File: src/rtl/hilo_pkg.sv
// hilo_pkg: shared definitions for the HI/LO register unit.
//   - op encodings presented on the op port
//   - controller state enumeration
//   - divider iteration count and divide-by-zero LO value
//   - abs32: two's-complement magnitude (0x80000000 maps to itself)
package hilo_pkg;

    localparam logic [2:0] OP_NOP   = 3'b000;
    localparam logic [2:0] OP_MULT  = 3'b001;
    localparam logic [2:0] OP_MULTU = 3'b010;
    localparam logic [2:0] OP_DIV   = 3'b011;
    localparam logic [2:0] OP_DIVU  = 3'b100;
    localparam logic [2:0] OP_MTHI  = 3'b101;
    localparam logic [2:0] OP_MTLO  = 3'b110;

    localparam int DIV_CYCLES = 32;

    localparam logic [31:0] DIV0_LO = 32'hFFFF_FFFF;

    typedef enum logic [1:0] {
        IDLE     = 2'd0,
        MUL_WAIT = 2'd1,
        DIV_ITER = 2'd2,
        DIV_FIX  = 2'd3
    } state_t;

    // Magnitude of a signed 32-bit value; the most negative value wraps to
    // itself, which is the correct unsigned magnitude 2^31.
    function automatic logic [31:0] abs32(input logic [31:0] v);
        return v[31] ? (~v + 32'd1) : v;
    endfunction

endpackage

File: src/rtl/hilo_div_iter.sv
// div_iter: unsigned restoring divider core, one quotient bit per cycle.
// Ports:
//   clk, rst_n     clock and asynchronous active-low reset
//   start          load dividend/divisor and begin DIV_CYCLES iterations
//   dividend       unsigned dividend (sampled on start)
//   divisor        unsigned divisor, must be non-zero (sampled on start)
//   quotient       quotient register (final once done has been seen)
//   remainder      partial/final remainder register
//   done           high during the cycle of the last iteration
module div_iter
    import hilo_pkg::*;
(
    input  logic        clk,
    input  logic        rst_n,
    input  logic        start,
    input  logic [31:0] dividend,
    input  logic [31:0] divisor,
    output logic [31:0] quotient,
    output logic [31:0] remainder,
    output logic        done
);

    localparam int CNT_W = $clog2(DIV_CYCLES);

    logic [31:0]      quo;
    logic [31:0]      rem;
    logic [31:0]      dsr;
    logic [CNT_W-1:0] cnt;
    logic             running;

    // Bring the next dividend bit into the remainder and try a subtract.
    // rem < dsr always holds, so the shifted value fits in 33 bits and a
    // non-negative trial result fits back into 32.
    logic [32:0] shifted;
    logic [32:0] trial;

    always_comb begin
        shifted = {rem, quo[31]};
        trial   = shifted - {1'b0, dsr};
    end

    assign done      = running && (cnt == CNT_W'(DIV_CYCLES - 1));
    assign quotient  = quo;
    assign remainder = rem;

    always_ff @(posedge clk or negedge rst_n) begin
        if (!rst_n) begin
            quo     <= '0;
            rem     <= '0;
            dsr     <= '0;
            cnt     <= '0;
            running <= 1'b0;
        end else if (start) begin
            quo     <= dividend;
            rem     <= '0;
            dsr     <= divisor;
            cnt     <= '0;
            running <= 1'b1;
        end else if (running) begin
            if (trial[32]) begin
                rem <= shifted[31:0];
                quo <= {quo[30:0], 1'b0};
            end else begin
                rem <= trial[31:0];
                quo <= {quo[30:0], 1'b1};
            end
            cnt <= cnt + 1'b1;
            if (done) begin
                running <= 1'b0;
            end
        end
    end

endmodule

File: src/rtl/hilo_unit.sv
// hilo_unit: architectural HI/LO registers with multiply/divide sequencing.
// Ports:
//   clk, rst_n          clock and asynchronous active-low reset
//   op_valid/op_ready   request handshake: an op is taken on a rising edge
//                       where op_valid && op_ready; op_ready is high only
//                       in IDLE, and the requester holds op/rs/rt stable
//                       until it is taken
//   op, rs_data,rt_data operation code and operands
//   mul_a, mul_b        registered operand magnitudes to external multiplier
//   mul_p               product returned by the external multiplier
//   mf_req, mf_sel      MFHI/MFLO read request, 1 = HI, 0 = LO
//   mf_data             selected HI/LO value (combinational)
//   busy, stall         operation in flight / pipeline must hold
//   hi, lo              architectural HI and LO
module hilo_unit
    import hilo_pkg::*;
#(
    parameter int MUL_LATENCY = 4
) (
    input  logic        clk,
    input  logic        rst_n,
    input  logic        op_valid,
    input  logic [2:0]  op,
    input  logic [31:0] rs_data,
    input  logic [31:0] rt_data,
    output logic        op_ready,
    output logic [31:0] mul_a,
    output logic [31:0] mul_b,
    input  logic [63:0] mul_p,
    input  logic        mf_req,
    input  logic        mf_sel,
    output logic [31:0] mf_data,
    output logic        busy,
    output logic        stall,
    output logic [31:0] hi,
    output logic [31:0] lo
);

    localparam int CNT_W = (MUL_LATENCY > 1) ? $clog2(MUL_LATENCY) : 1;

    state_t           state;
    logic [CNT_W-1:0] mul_cnt;
    logic             mul_neg;   // product must be negated
    logic             quo_neg;   // quotient must be negated
    logic             rem_neg;   // remainder takes the dividend's sign
    logic             div_zero;  // current divide had a zero divisor
    logic [31:0]      zero_hi;   // dividend captured for the zero-divisor result

    logic        accept;
    logic        is_signed;
    logic        div_start;
    logic [31:0] mag_a;
    logic [31:0] mag_b;
    logic [31:0] div_quo;
    logic [31:0] div_rem;
    logic        div_done;

    assign accept    = op_valid && (state == IDLE);
    assign is_signed = (op == OP_MULT) || (op == OP_DIV);
    assign mag_a     = is_signed ? abs32(rs_data) : rs_data;
    assign mag_b     = is_signed ? abs32(rt_data) : rt_data;
    assign div_start = accept && ((op == OP_DIV) || (op == OP_DIVU)) && (rt_data != '0);

    assign op_ready = (state == IDLE);
    assign busy     = (state != IDLE);
    assign stall    = (mf_req || op_valid) && busy;
    assign mf_data  = mf_sel ? hi : lo;

    div_iter u_div (
        .clk       (clk),
        .rst_n     (rst_n),
        .start     (div_start),
        .dividend  (mag_a),
        .divisor   (mag_b),
        .quotient  (div_quo),
        .remainder (div_rem),
        .done      (div_done)
    );

    always_ff @(posedge clk or negedge rst_n) begin
        if (!rst_n) begin
            state    <= IDLE;
            hi       <= '0;
            lo       <= '0;
            mul_a    <= '0;
            mul_b    <= '0;
            mul_cnt  <= '0;
            mul_neg  <= 1'b0;
            quo_neg  <= 1'b0;
            rem_neg  <= 1'b0;
            div_zero <= 1'b0;
            zero_hi  <= '0;
        end else begin
            case (state)
                IDLE: begin
                    if (accept) begin
                        case (op)
                            OP_MTHI: hi <= rs_data;
                            OP_MTLO: lo <= rs_data;
                            OP_MULT, OP_MULTU: begin
                                mul_a   <= mag_a;
                                mul_b   <= mag_b;
                                mul_neg <= (op == OP_MULT) && (rs_data[31] ^ rt_data[31]);
                                mul_cnt <= CNT_W'(MUL_LATENCY - 1);
                                state   <= MUL_WAIT;
                            end
                            OP_DIV, OP_DIVU: begin
                                quo_neg  <= (op == OP_DIV) && (rs_data[31] ^ rt_data[31]);
                                rem_neg  <= (op == OP_DIV) && rs_data[31];
                                div_zero <= (rt_data == '0);
                                zero_hi  <= rs_data;
                                // A zero divisor skips the iterations entirely.
                                state    <= (rt_data == '0) ? DIV_FIX : DIV_ITER;
                            end
                            default: ;
                        endcase
                    end
                end
                MUL_WAIT: begin
                    // mul_p has had MUL_LATENCY cycles to settle from mul_a/mul_b.
                    if (mul_cnt == '0) begin
                        {hi, lo} <= mul_neg ? (~mul_p + 64'd1) : mul_p;
                        state    <= IDLE;
                    end else begin
                        mul_cnt <= mul_cnt - 1'b1;
                    end
                end
                DIV_ITER: begin
                    if (div_done) begin
                        state <= DIV_FIX;
                    end
                end
                DIV_FIX: begin
                    if (div_zero) begin
                        hi <= zero_hi;
                        lo <= DIV0_LO;
                    end else begin
                        lo <= quo_neg ? (~div_quo + 32'd1) : div_quo;
                        hi <= rem_neg ? (~div_rem + 32'd1) : div_rem;
                    end
                    state <= IDLE;
                end
                default: state <= IDLE;
            endcase
        end
    end

endmodule

File: config.mk
export PLATFORM = asap7
export DESIGN_NAME = hilo_unit
export DESIGN_NICKNAME = d
export VERILOG_FILES = /design/src/rtl/hilo_pkg.sv /design/src/rtl/hilo_div_iter.sv /design/src/rtl/hilo_unit.sv
export SDC_FILE = /design/constraint.sdc
export NUM_CORES = 1
export LEC_CHECK = 0
export ABC_AREA = 1
export BUFFER_PORTS_ARGS = -buffer_cell BUFx2_ASAP7_75t_R
export CAP_MARGIN = 5
export CORE_MARGIN = 2
export CORE_UTILIZATION = 45
export CORNER = WC
export DETAILED_ROUTE_END_ITERATION = 12
export GPL_TIMING_DRIVEN = 0
export PLACE_DENSITY_LB_ADDON = 0.25
export SLEW_MARGIN = 30
export SYNTH_ARGS = -nofsm -noshare
export SYNTH_HDL_FRONTEND = slang
export SYNTH_SLANG_ARGS = --single-unit
File: constraint.sdc
# times in ps, capacitances in fF
create_clock -name clk -period 800 [get_ports clk]
set_clock_uncertainty 5 [all_clocks]
set_input_delay 160 -clock clk [delete_from_list [all_inputs] [get_ports clk]]
set_output_delay 160 -clock clk [all_outputs]
set_load 2 [all_outputs]
==> flow_summary.toml, run 1 <==
[die]
die_w_microns = 32.18
initial_core_util = 0.4575
rows = 103
ios = 299
coreArea_sq_um = 780.9
dieArea_sq_mm = 0.001035
die_y_microns = 32.18

[routing]
ant_nets = 0
drt_iter0_drc = 559
wl_m2_microns = 4012
routedWlPerCell_microns = 2.903
viasPerCell = 7.581
wl_m3_microns = 5019
vias = 29220
firstDrtPassIters = 4
wl_m4_microns = 1687
routed_wl_microns = 11190
drc_errors = 0

[clock_tree]
cts_tree = "built"
cts-resized-gates = 0
ctsRootBufferMaster = "BUFx8"
numCtsBuffers = 19
clk_pin_slew_ps = 22
cts_hold_buf = 0
clock-sinks = 270
cts_htree_levels = 1
clock_latency_ps = 129
postCtsSetupRepairBufs = 0
cts_buffer_depth = 3

[timing]
hold_viol = 0
fmax_mhz = 1290
period_needed_ps = 775.5
worst_pin_slew_ps = 151.4
rsz0062_at_grt = "no"
setup_viol = 0
drv_slew = 0
min_period_over_period = 0.9694
setup-tns-final_ps = 0
maxSlewHeadroom = 0.5268
setup_slack_ps = 24.52
hold_ws_ps = 30.85

[placed_design]
port_buffers = 296
dp_slack_ps = 64.62
post-dp-hpwl_microns = 9491
globalplace.congestion = 0.6384
dp_cells = 3824

[logic_synthesis]
synth_fa_ha_area_frac = 0.002040
synth_most_common_cell = "INVx1"
synth.distinct_cells = 40
ys_seq_elements = 270
yosys.area_share.simple = 0.2890
synth_common_cells = "431 x INVx1, 428 x NOR2x1, 328 x NAND2x1, 270 x DFFASRHQNx1, 262 x AO21x1"
yosysWarnings = 1
synthFlopType = "DFFASRHQNx1"
synth_xor_area_frac = 0.06823
synth_comb_area_leader = "simple AND/OR/NAND/NOR gates"
synth_compound_area_frac = 0.2708
yosysTopAreaCell = "DFFASRHQNx1"
avgSynthCellArea_sq_um = 0.1193
synth.top_cells.by_area = "DFFASRHQNx1 29%, NOR2x1 10%, OAI21x1 8.5%, NAND2x1 8.0%, AOI21x1 7.8%"
yosysTopAreaCellShare = 0.2865
yosysSeqAreaShare = 0.2865
syn_area_sq_um = 357.3
postSynthCellCount = 2995
async_flop_share = 1.000

[final_layout]
fillerInstances = 4537
seq_area_sq_um = 102.4
fin_cells = 3854
multi_input_area_sq_um = 225.1
antenna_cells = 0
final_nets = 3724
drive_above_1_share = 0.2333
synthToLayoutAreaGrowth_pct = 14.11

[global_routing]
gr-usage-all-layers = 0.1257
grt_pass1_wl_microns = 15940
grt_max_degree = 50
grt_overflow = 0
first_global_vias = 25040

[power_and_ir_drop]
p_comb_frac = 0.690
p_per_area_mw_per_mm2 = 7572
p_seq_frac = 0.226
internal_power_mw = 1.567
swShare = 0.4911
peakVddDrop_mv = 3.514
clkPwrFrac = 0.083
p_leak_nw = 3851
p_switching_mw = 1.516

[critical_path]
crit_fanout = 10
arrival_ps = 864
cp_cell_sequence = "INVx1 -> NOR2x1 -> INVx1 -> AO21x1 -> AND3x1 -> BUFx3 -> BUFx2 -> BUFx2 -> NOR2x1 -> AOI21x1"
cpPeakStageDelay_ps = 123
worstSetupStartpointType = "register"
required_ps = 889
crit_path_top_delay_cell = "DFFASRHQNx1"
crit_type = "register to register"
cp-end-kind = "register"

[run]
drv_cap = 0

[status]
outcome = "finished clean"

[hold_path]
worstHoldPathType = "primary input to async pin"
## cell usage in the layout (no fill, tap or decap), types with 2 or more instances in the layout
cell type    netlist  layout
NAND2x1          328     328
BUFx16f            0      18
BUFx10             0       2
NOR2x1           428     428
AO21x1           262     262
AOI211x1           8       8
XNOR2x2           38      38
AND2x2           103     103
BUFx5              2       2
DFFASRHQNx1      270     270
AOI22x1           24      24
OAI21x1          259     259
OR3x1             20      20
AND5x1             2       2
AND4x1            18      18
OR4x1             11      11
BUFx3             15      15
NOR2x2             3       3
OA211x2           12      12
INVx1            431     431
OR2x2             18      18
BUFx4f             3       3
AOI21x1          239     239
OA21x2            71      71
BUFx2            109     408
BUFx6f             7       7
XOR2x2           114     114
TIEHIx1            1     270
AOI221x1           2       2
BUFx8              0       7
BUFx24             0       4
OA22x2             2       2
NAND3x1           56      56
AO221x1            2       2
MAJx2              4       4
AO32x1             3       3
AO31x2             3       3
AND3x1           106     106
NOR3x1            16      16
## critical path: cells and delay by family, from the launching register on
family | cells | cell delay, ps
buffers and inverters | 5 | 343
AND/OR/NAND/NOR | 3 | 166
AO/OA/AOI/OAI | 2 | 85
flip-flops | 1 | 123
## through the flow
step                      power (mW)  utilization  area [sq um]
after detailed placement       2.817       0.5131         400.6
after CTS                      3.075       0.5221         407.7
after global placement         2.806       0.5099         398.2
after floorplan                2.388            -         369.0
after global routing           3.201       0.5221         407.7
final                          3.087       0.5221         407.7
## final timing paths
path,start,to,slack [ps],cells past startpoint
worst max-delay path,state[1],lo[23],25,10
worst min-delay path,rst_n,mul_b[4],31,1
worst max register to register,state[1],lo[23],25,10
worst min register to register,mul_a[24],mul_a[24],76,1
max in group asynchronous,rst_n,hi[24],475,5
min in group clk,mul_p[51],hi[19],69,3
## cell type report
cell class                 count  share of cell area
clock buffer                  28             0.01688
inverter                     432             0.04638
multi-input combinational   2156              0.5522
clock inverter                 2           0.0004291
timing repair buffer         302             0.05904
buffer                       136             0.02664
tap                          258             0.01845
sequential                   270              0.2510
tie                          270             0.02897
## metal layers
| layer | vias up | GRT usage | share of wire |
|---|---|---|---|
| M2 | 16130 | 0.2958 | 0.36 |
| M1 | 10550 | - | - |
| M3 | 2244 | 0.2381 | 0.45 |
| M5 | 10 | 0.03037 | 0.042 |
| M6 | 0 | 0 | 0.00054 |
| M4 | 280 | 0.05244 | 0.15 |
| M7 | - | 0 | 0 |
## sequential cells by signal (all words and copies together), names as in the netlist, 5 cells and up
register and cells:
u_div.dsr 32, mul_b 32, hi 32, u_div.quotient 32, u_div.cnt 5, zero_hi 32
mul_a 32, u_div.remainder 32, lo 32
## power by group through the flow
stage                     Clock [mW]  Combinational (mW)  Sequential [mW]
after floorplan                    0                1.72            0.670
after global placement             0                2.10            0.704
after detailed placement           0                2.12            0.702
after CTS                      0.259                2.12            0.696
after global routing           0.269                2.23            0.706
final                          0.257                2.13            0.698
## cells by family (layout without fill, tap and decap cells)
logic type                 after synthesis  after routing
other                                    1            270
adders and majority gates                5              5
AOI/OAI and AO/OA                      888            888
xor gates and xnor gates               152            152
and+or+nand+nor                       1111           1111
buffers and inverters                  568            900
DFF                                    270            270
No activity file was read; power rests on OpenSTA's default activity.
==> inputs of run 2 (changes only) <==
--- a/config.mk
+++ b/config.mk
@@ -17,4 +17,6 @@
 export SLEW_MARGIN = 30
 export SYNTH_ARGS = -nofsm -noshare
 export SYNTH_HDL_FRONTEND = slang
+export SYNTH_HIERARCHICAL = 1
+export SYNTH_MINIMUM_KEEP_SIZE = 0
 export SYNTH_SLANG_ARGS = --single-unit
==> flow_summary.toml, run 2 <==
[clock_tree]
ctsRootBufferMaster = "BUFx8"
clk_pin_slew_ps = 21
cts_buffer_depth = 3
numCtsBuffers = 19
cts_htree_levels = 1
cts-resized-gates = 0
clock_latency_ps = 132
postCtsSetupRepairBufs = 0
cts_hold_buf = 0
clock-sinks = 270
cts_tree = "built"

[final_layout]
drive_above_1_share = 0.2522
fillerInstances = 4692
final_common_cell = "INVx1"
multi_input_area_sq_um = 235.1
fin_cells = 4045
seq_area_sq_um = 102.4
final_area_sq_um = 423.0
most-common-layout-cells = "482 x INVx1, 469 x NOR2x1, 385 x BUFx2, 370 x NAND2x1"
synthToLayoutAreaGrowth_pct = 13.73
antenna_cells = 0
final_nets = 3909

[logic_synthesis]
yosysTopAreaCellShare = 0.2752
synth_most_common_cell = "INVx1"
async_flop_share = 1.000
avgSynthCellArea_sq_um = 0.1169
synth.distinct_cells = 43
syn_area_sq_um = 371.9
synthFlopType = "DFFASRHQNx1"
synth_common_cells = "482 x INVx1, 469 x NOR2x1, 370 x NAND2x1, 270 x DFFASRHQNx1, 247 x AO21x1"
yosysTopAreaCell = "DFFASRHQNx1"
synth.top_cells.by_area = "DFFASRHQNx1 28%, NOR2x1 11%, NAND2x1 8.7%, AOI21x1 7.5%, OAI21x1 7.1%"
synth_comb_area_leader = "simple AND/OR/NAND/NOR gates"
yosys.area_share.simple = 0.3140
ys_seq_elements = 270
synth_fa_ha_area_frac = 0.0005489
synth_compound_area_frac = 0.2480
yosysSeqAreaShare = 0.2752
yosysWarnings = 33
postSynthCellCount = 3180
synth_xor_area_frac = 0.06959

[critical_path]
cp_common_cell = "NOR2x1"
cpPeakStageDelay_ps = 63
cp_cell_sequence = "BUFx2 -> NOR2x1 -> NAND2x1 -> NOR3x1 -> NAND2x1 -> NOR2x1 -> AND2x2 -> AND3x1 -> NOR2x1 -> BUFx2 -> NOR2x1 -> BUFx6f -> BUFx5 -> OAI21x1 -> OAI21x1"
cp-end-kind = "register"
worstSetupStartpointType = "primary input"
crit_fanout = 10
required_ps = 885
crit_type = "primary input to register"
crit_path_top_delay_cell = "BUFx2"
arrival_ps = 847

[die]
rows = 105
coreArea_sq_um = 812.9
die_w_microns = 32.75
ios = 299
initial_core_util = 0.4575
dieArea_sq_mm = 0.001072
die_y_microns = 32.75

[timing]
drv_slew = 0
setup_viol = 0
period_needed_ps = 761.6
worst_pin_slew_ps = 171.7
fmax_mhz = 1313
min_period_over_period = 0.9520
rsz0062_at_grt = "no"
maxSlewHeadroom = 0.4635
hold_viol = 0

[global_routing]
gr-usage-all-layers = 0.1272
first_global_vias = 25880
grt_max_degree = 52
grt_pass1_wl_microns = 16650
grt_overflow = 0

[hold_path]
worstHoldPathType = "primary input to async pin"

[routing]
drt_iter0_drc = 567
drc_errors = 0
firstDrtPassIters = 4
routed_wl_microns = 11780
vias = 30120
routedWlPerCell_microns = 2.911
viasPerCell = 7.446
ant_nets = 0

[placed_design]
port_buffers = 297
globalplace.congestion = 0.6413
post-dp-hpwl_microns = 10060
place_area_sq_um = 415.2
dp_cells = 4014

[power_and_ir_drop]
p_leak_nw = 3998
p_per_area_mw_per_mm2 = 7929
peakVddDrop_mv = 4.298

[run]
drv_cap = 0

[status]
outcome = "finished clean"
[run 2: changes by cell type after synthesis, moves of 15 or more]
cell / delta
INVx1: +51
NOR2x2: +23
OAI21x1: -32
AO221x1: +21
AND2x2: +57
NAND3x1: -18
AO21x1: -15
NOR2x1: +41
INVx2: +36
NAND2x1: +42
BUFx2: -20
[run 2: layer usage]
layer | track usage | part of all wire | wire length (microns)
M2 | 0.2913 | 0.35 | 4090
M3 | 0.2565 | 0.47 | 5578
M4 | 0.04163 | 0.14 | 1630
M5 | 0.02954 | 0.040 | 474
M6 | 0 | 0.00017 | 2
M7 | 0 | 0 | 0
[run 2: final timing paths]
| check | startpoint | endpoint | slack, ps | cells after the start |
|---|---|---|---|---|
| max | rt_data[0] | u_div/remainder[18] | 38 | 15 |
| min reg2reg | mul_a[15] | mul_a[15] | 78 | 1 |
| max reg2reg | u_div/quotient[31] | u_div/remainder[10] | 75 | 14 |
| min | rst_n | u_div/remainder[17] | 25 | 1 |
| max in group asynchronous | rst_n | lo[10] | 514 | 4 |
| min in group clk | rs_data[3] | zero_hi[3] | 68 | 2 |
[run 2: critical path: cells and delay by family]
kind	cells	cell delay [ps]
compound gates	2	58
simple gates	9	407
buf+inv	4	206
[run 2: stage by stage]
step | hold slack (ps) | setup TNS (ps) | utilization | worst slack (ps) | power (mW)
after floorplan | 74.12 | 0 | - | 80.72 | 2.624
after global placement | 77.02 | -75333 | 0.5080 | -308.8 | 3.067
after detailed placement | 78.36 | -2996 | 0.5108 | -78.17 | 3.080
after CTS | 20.55 | 0 | 0.5203 | 55.61 | 3.346
after global routing | 18.50 | 0 | 0.5203 | 25.48 | 3.475
final | 25.02 | 0 | 0.5203 | 38.36 | 3.354
[run 2: kinds of logic after synthesis]
logic type               after synthesis
buffers and inverters                642
XOR/XNOR                             161
AND/OR/NAND/NOR                     1256
other                                  2
flip-flops                           270
AO/OA/AOI/OAI                        848
adder cells (fa/ha/maj)                1
[run 2: cell type report]
type	instances	share of cell area
multi-input combinational	2266	0.5559
sequential	270	0.2420
timing repair buffer	303	0.05653
inverter	522	0.05550
tie	270	0.02792
buffer	120	0.02568
tap	263	0.01813
clock buffer	24	0.01558
clock inverter	7	0.002758
[run 2: report_power, final]
part / switching (mW) / total (mW) / internal (mW)
registers: 0.142 / 0.703 / 0.561
clock network: 0.125 / 0.265 / 0.140
logic: 1.40 / 2.39 / 0.986
==> inputs of run 3 (changes only) <==
--- a/config.mk
+++ b/config.mk
@@ -11,6 +11,8 @@
 export CORE_MARGIN = 2
 export CORE_UTILIZATION = 45
 export CORNER = WC
+export CTS_BUF_LIST = BUFx8_ASAP7_75t_R
+export CTS_CLUSTER_SIZE = 10
 export DETAILED_ROUTE_END_ITERATION = 12
 export GPL_TIMING_DRIVEN = 0
 export PLACE_DENSITY_LB_ADDON = 0.25
==> flow_summary.toml, run 3 (synthesized netlist as in run 2, its figures left out) <==
[routing]
routedWlPerCell_microns = 2.904
firstDrtPassIters = 6
wl_m4_microns = 1697
wl_m3_microns = 5574
drc_errors = 0
viasPerCell = 7.466
routed_wl_microns = 11840
drt_iter0_drc = 529
vias = 30450
wl_m2_microns = 4089
ant_nets = 0

[final_layout]
antenna_cells = 0
fillerInstances = 4717
final_nets = 3928
most-common-layout-cells = "493 x INVx1, 469 x NOR2x1, 385 x BUFx2, 370 x NAND2x1"
synthToLayoutAreaGrowth_pct = 14.21
fin_cells = 4079
drive_above_1_share = 0.2560
final_common_cell = "INVx1"

[die]
die_w_microns = 32.75
dieArea_sq_mm = 0.001072
initial_core_util = 0.4575
ios = 299
rows = 105
coreArea_sq_um = 812.9
die_y_microns = 32.75

[critical_path]
arrival_ps = 842
worstSetupStartpointType = "primary input"
r2r_end = "u_div/remainder[11]"
crit_type = "primary input to register"
required_ps = 882
crit_fanout = 10
worstSetupEndpoint = "u_div/remainder[18]"
r2r_slack_ps = 73
crit_start = "rt_data[0]"
reg2reg_from = "u_div/quotient[31]"
cp-end-kind = "register"
rr_worst_depth = 14

[power_and_ir_drop]
p_leak_nw = 4003
internal_power_mw = 1.695
p_comb_frac = 0.709
swShare = 0.4953
p_switching_mw = 1.667
peakVddDrop_mv = 4.277
p_seq_frac = 0.209
p_per_area_mw_per_mm2 = 7926
clkPwrFrac = 0.082
p_total_mw = 3.366

[timing]
fmax_mhz = 1315
setup_viol = 0
maxSlewHeadroom = 0.4617
min_period_over_period = 0.9503
drv_slew = 0
worst_pin_slew_ps = 172.3
hold_viol = 0
period_needed_ps = 760.2
rsz0062_at_grt = "no"

[clock_tree]
clk_pin_slew_ps = 20
clock-sinks = 270
numCtsBuffers = 38
cts_hold_buf = 0
cts-resized-gates = 0
postCtsSetupRepairBufs = 0
clock_latency_ps = 127
cts_tree = "built"
cts_htree_levels = 2
cts_buffer_depth = 3
ctsRootBufferMaster = "BUFx8"

[global_routing]
gr-usage-all-layers = 0.1283
grt_pass1_wl_microns = 16730
first_global_vias = 26070
grt_overflow = 0
grt_max_degree = 52

[placed_design]
dp_cells = 4014
globalplace.congestion = 0.6413
post-dp-hpwl_microns = 10060
port_buffers = 297

[hold_path]
worstHoldPathType = "primary input to async pin"

[run]
drv_cap = 0

[status]
outcome = "finished clean"
## run 3: worst min-delay path by stage
stage | start | end | slack [ps]
2_1_floorplan | mul_a[15] | mul_a[15] | 74
3_3_place_gp | mul_a[15] | mul_a[15] | 77
3_5_place_dp | mul_cnt[1] | mul_cnt[1] | 78
4_1_cts | rst_n | u_div/remainder[17] | 25
5_1_grt | rst_n | u_div/remainder[17] | 22
6_report | rst_n | u_div/remainder[17] | 31
## run 3: layer usage
| metal | share of wire | track usage | up-vias |
|---|---|---|---|
| M1 | - | - | 11010 |
| M7 | 0 | 0 | - |
| M2 | 0.35 | 0.2928 | 16870 |
| M3 | 0.47 | 0.2566 | 2296 |
| M5 | 0.041 | 0.03167 | 6 |
| M6 | 0.000084 | 0 | 2 |
| M4 | 0.14 | 0.04444 | 265 |
## run 3: power by group through the flow
stage | Combinational (mW) | Clock, mW | Sequential (mW)
global placement | 2.36 | 0 | 0.711
global route | 2.49 | 0.290 | 0.712
floorplan | 1.95 | 0 | 0.675
detailed placement | 2.37 | 0 | 0.708
finish | 2.39 | 0.277 | 0.703
CTS | 2.38 | 0.278 | 0.703
## run 3: area by class of cell
type | count | area [sq um] | share of cell area
Tap cell | 263 | 7.669 | 0.01806
Buffer | 120 | 10.86 | 0.02557
Clock inverter | 22 | 2.012 | 0.004737
Sequential cell | 270 | 102.4 | 0.2410
Clock buffer | 43 | 7.523 | 0.01771
Timing Repair Buffer | 303 | 23.91 | 0.05630
Tie cell | 270 | 11.81 | 0.02781
Inverter | 522 | 23.47 | 0.05527
Multi-Input combinational cell | 2266 | 235.1 | 0.5536
## run 3: stage by stage
stage / util / area [sq um] / setup slack, ps / hold WS (ps) / setup TNS, ps
2_1_floorplan: - / 383.6 / 80.72 / 74.12 / 0
3_3_place_gp: 0.5080 / 412.9 / -308.8 / 77.02 / -75333
3_5_place_dp: 0.5108 / 415.2 / -78.17 / 78.36 / -2996
4_1_cts: 0.5225 / 424.7 / 55.96 / 24.83 / 0
5_1_grt: 0.5225 / 424.7 / 25.41 / 22.41 / 0
6_report: 0.5225 / 424.7 / 39.75 / 31.45 / 0
## run 3: critical path, cell delays in order
cell and delay, ps:
BUFx2 34, NOR2x1 44, NAND2x1 39, NOR3x1 45, NAND2x1 43, NOR2x1 35, AND2x2 41, AND3x1 59
NOR2x1 36, BUFx2 64, NOR2x1 61, BUFx6f 52, BUFx5 56, OAI21x1 29, OAI21x1 28
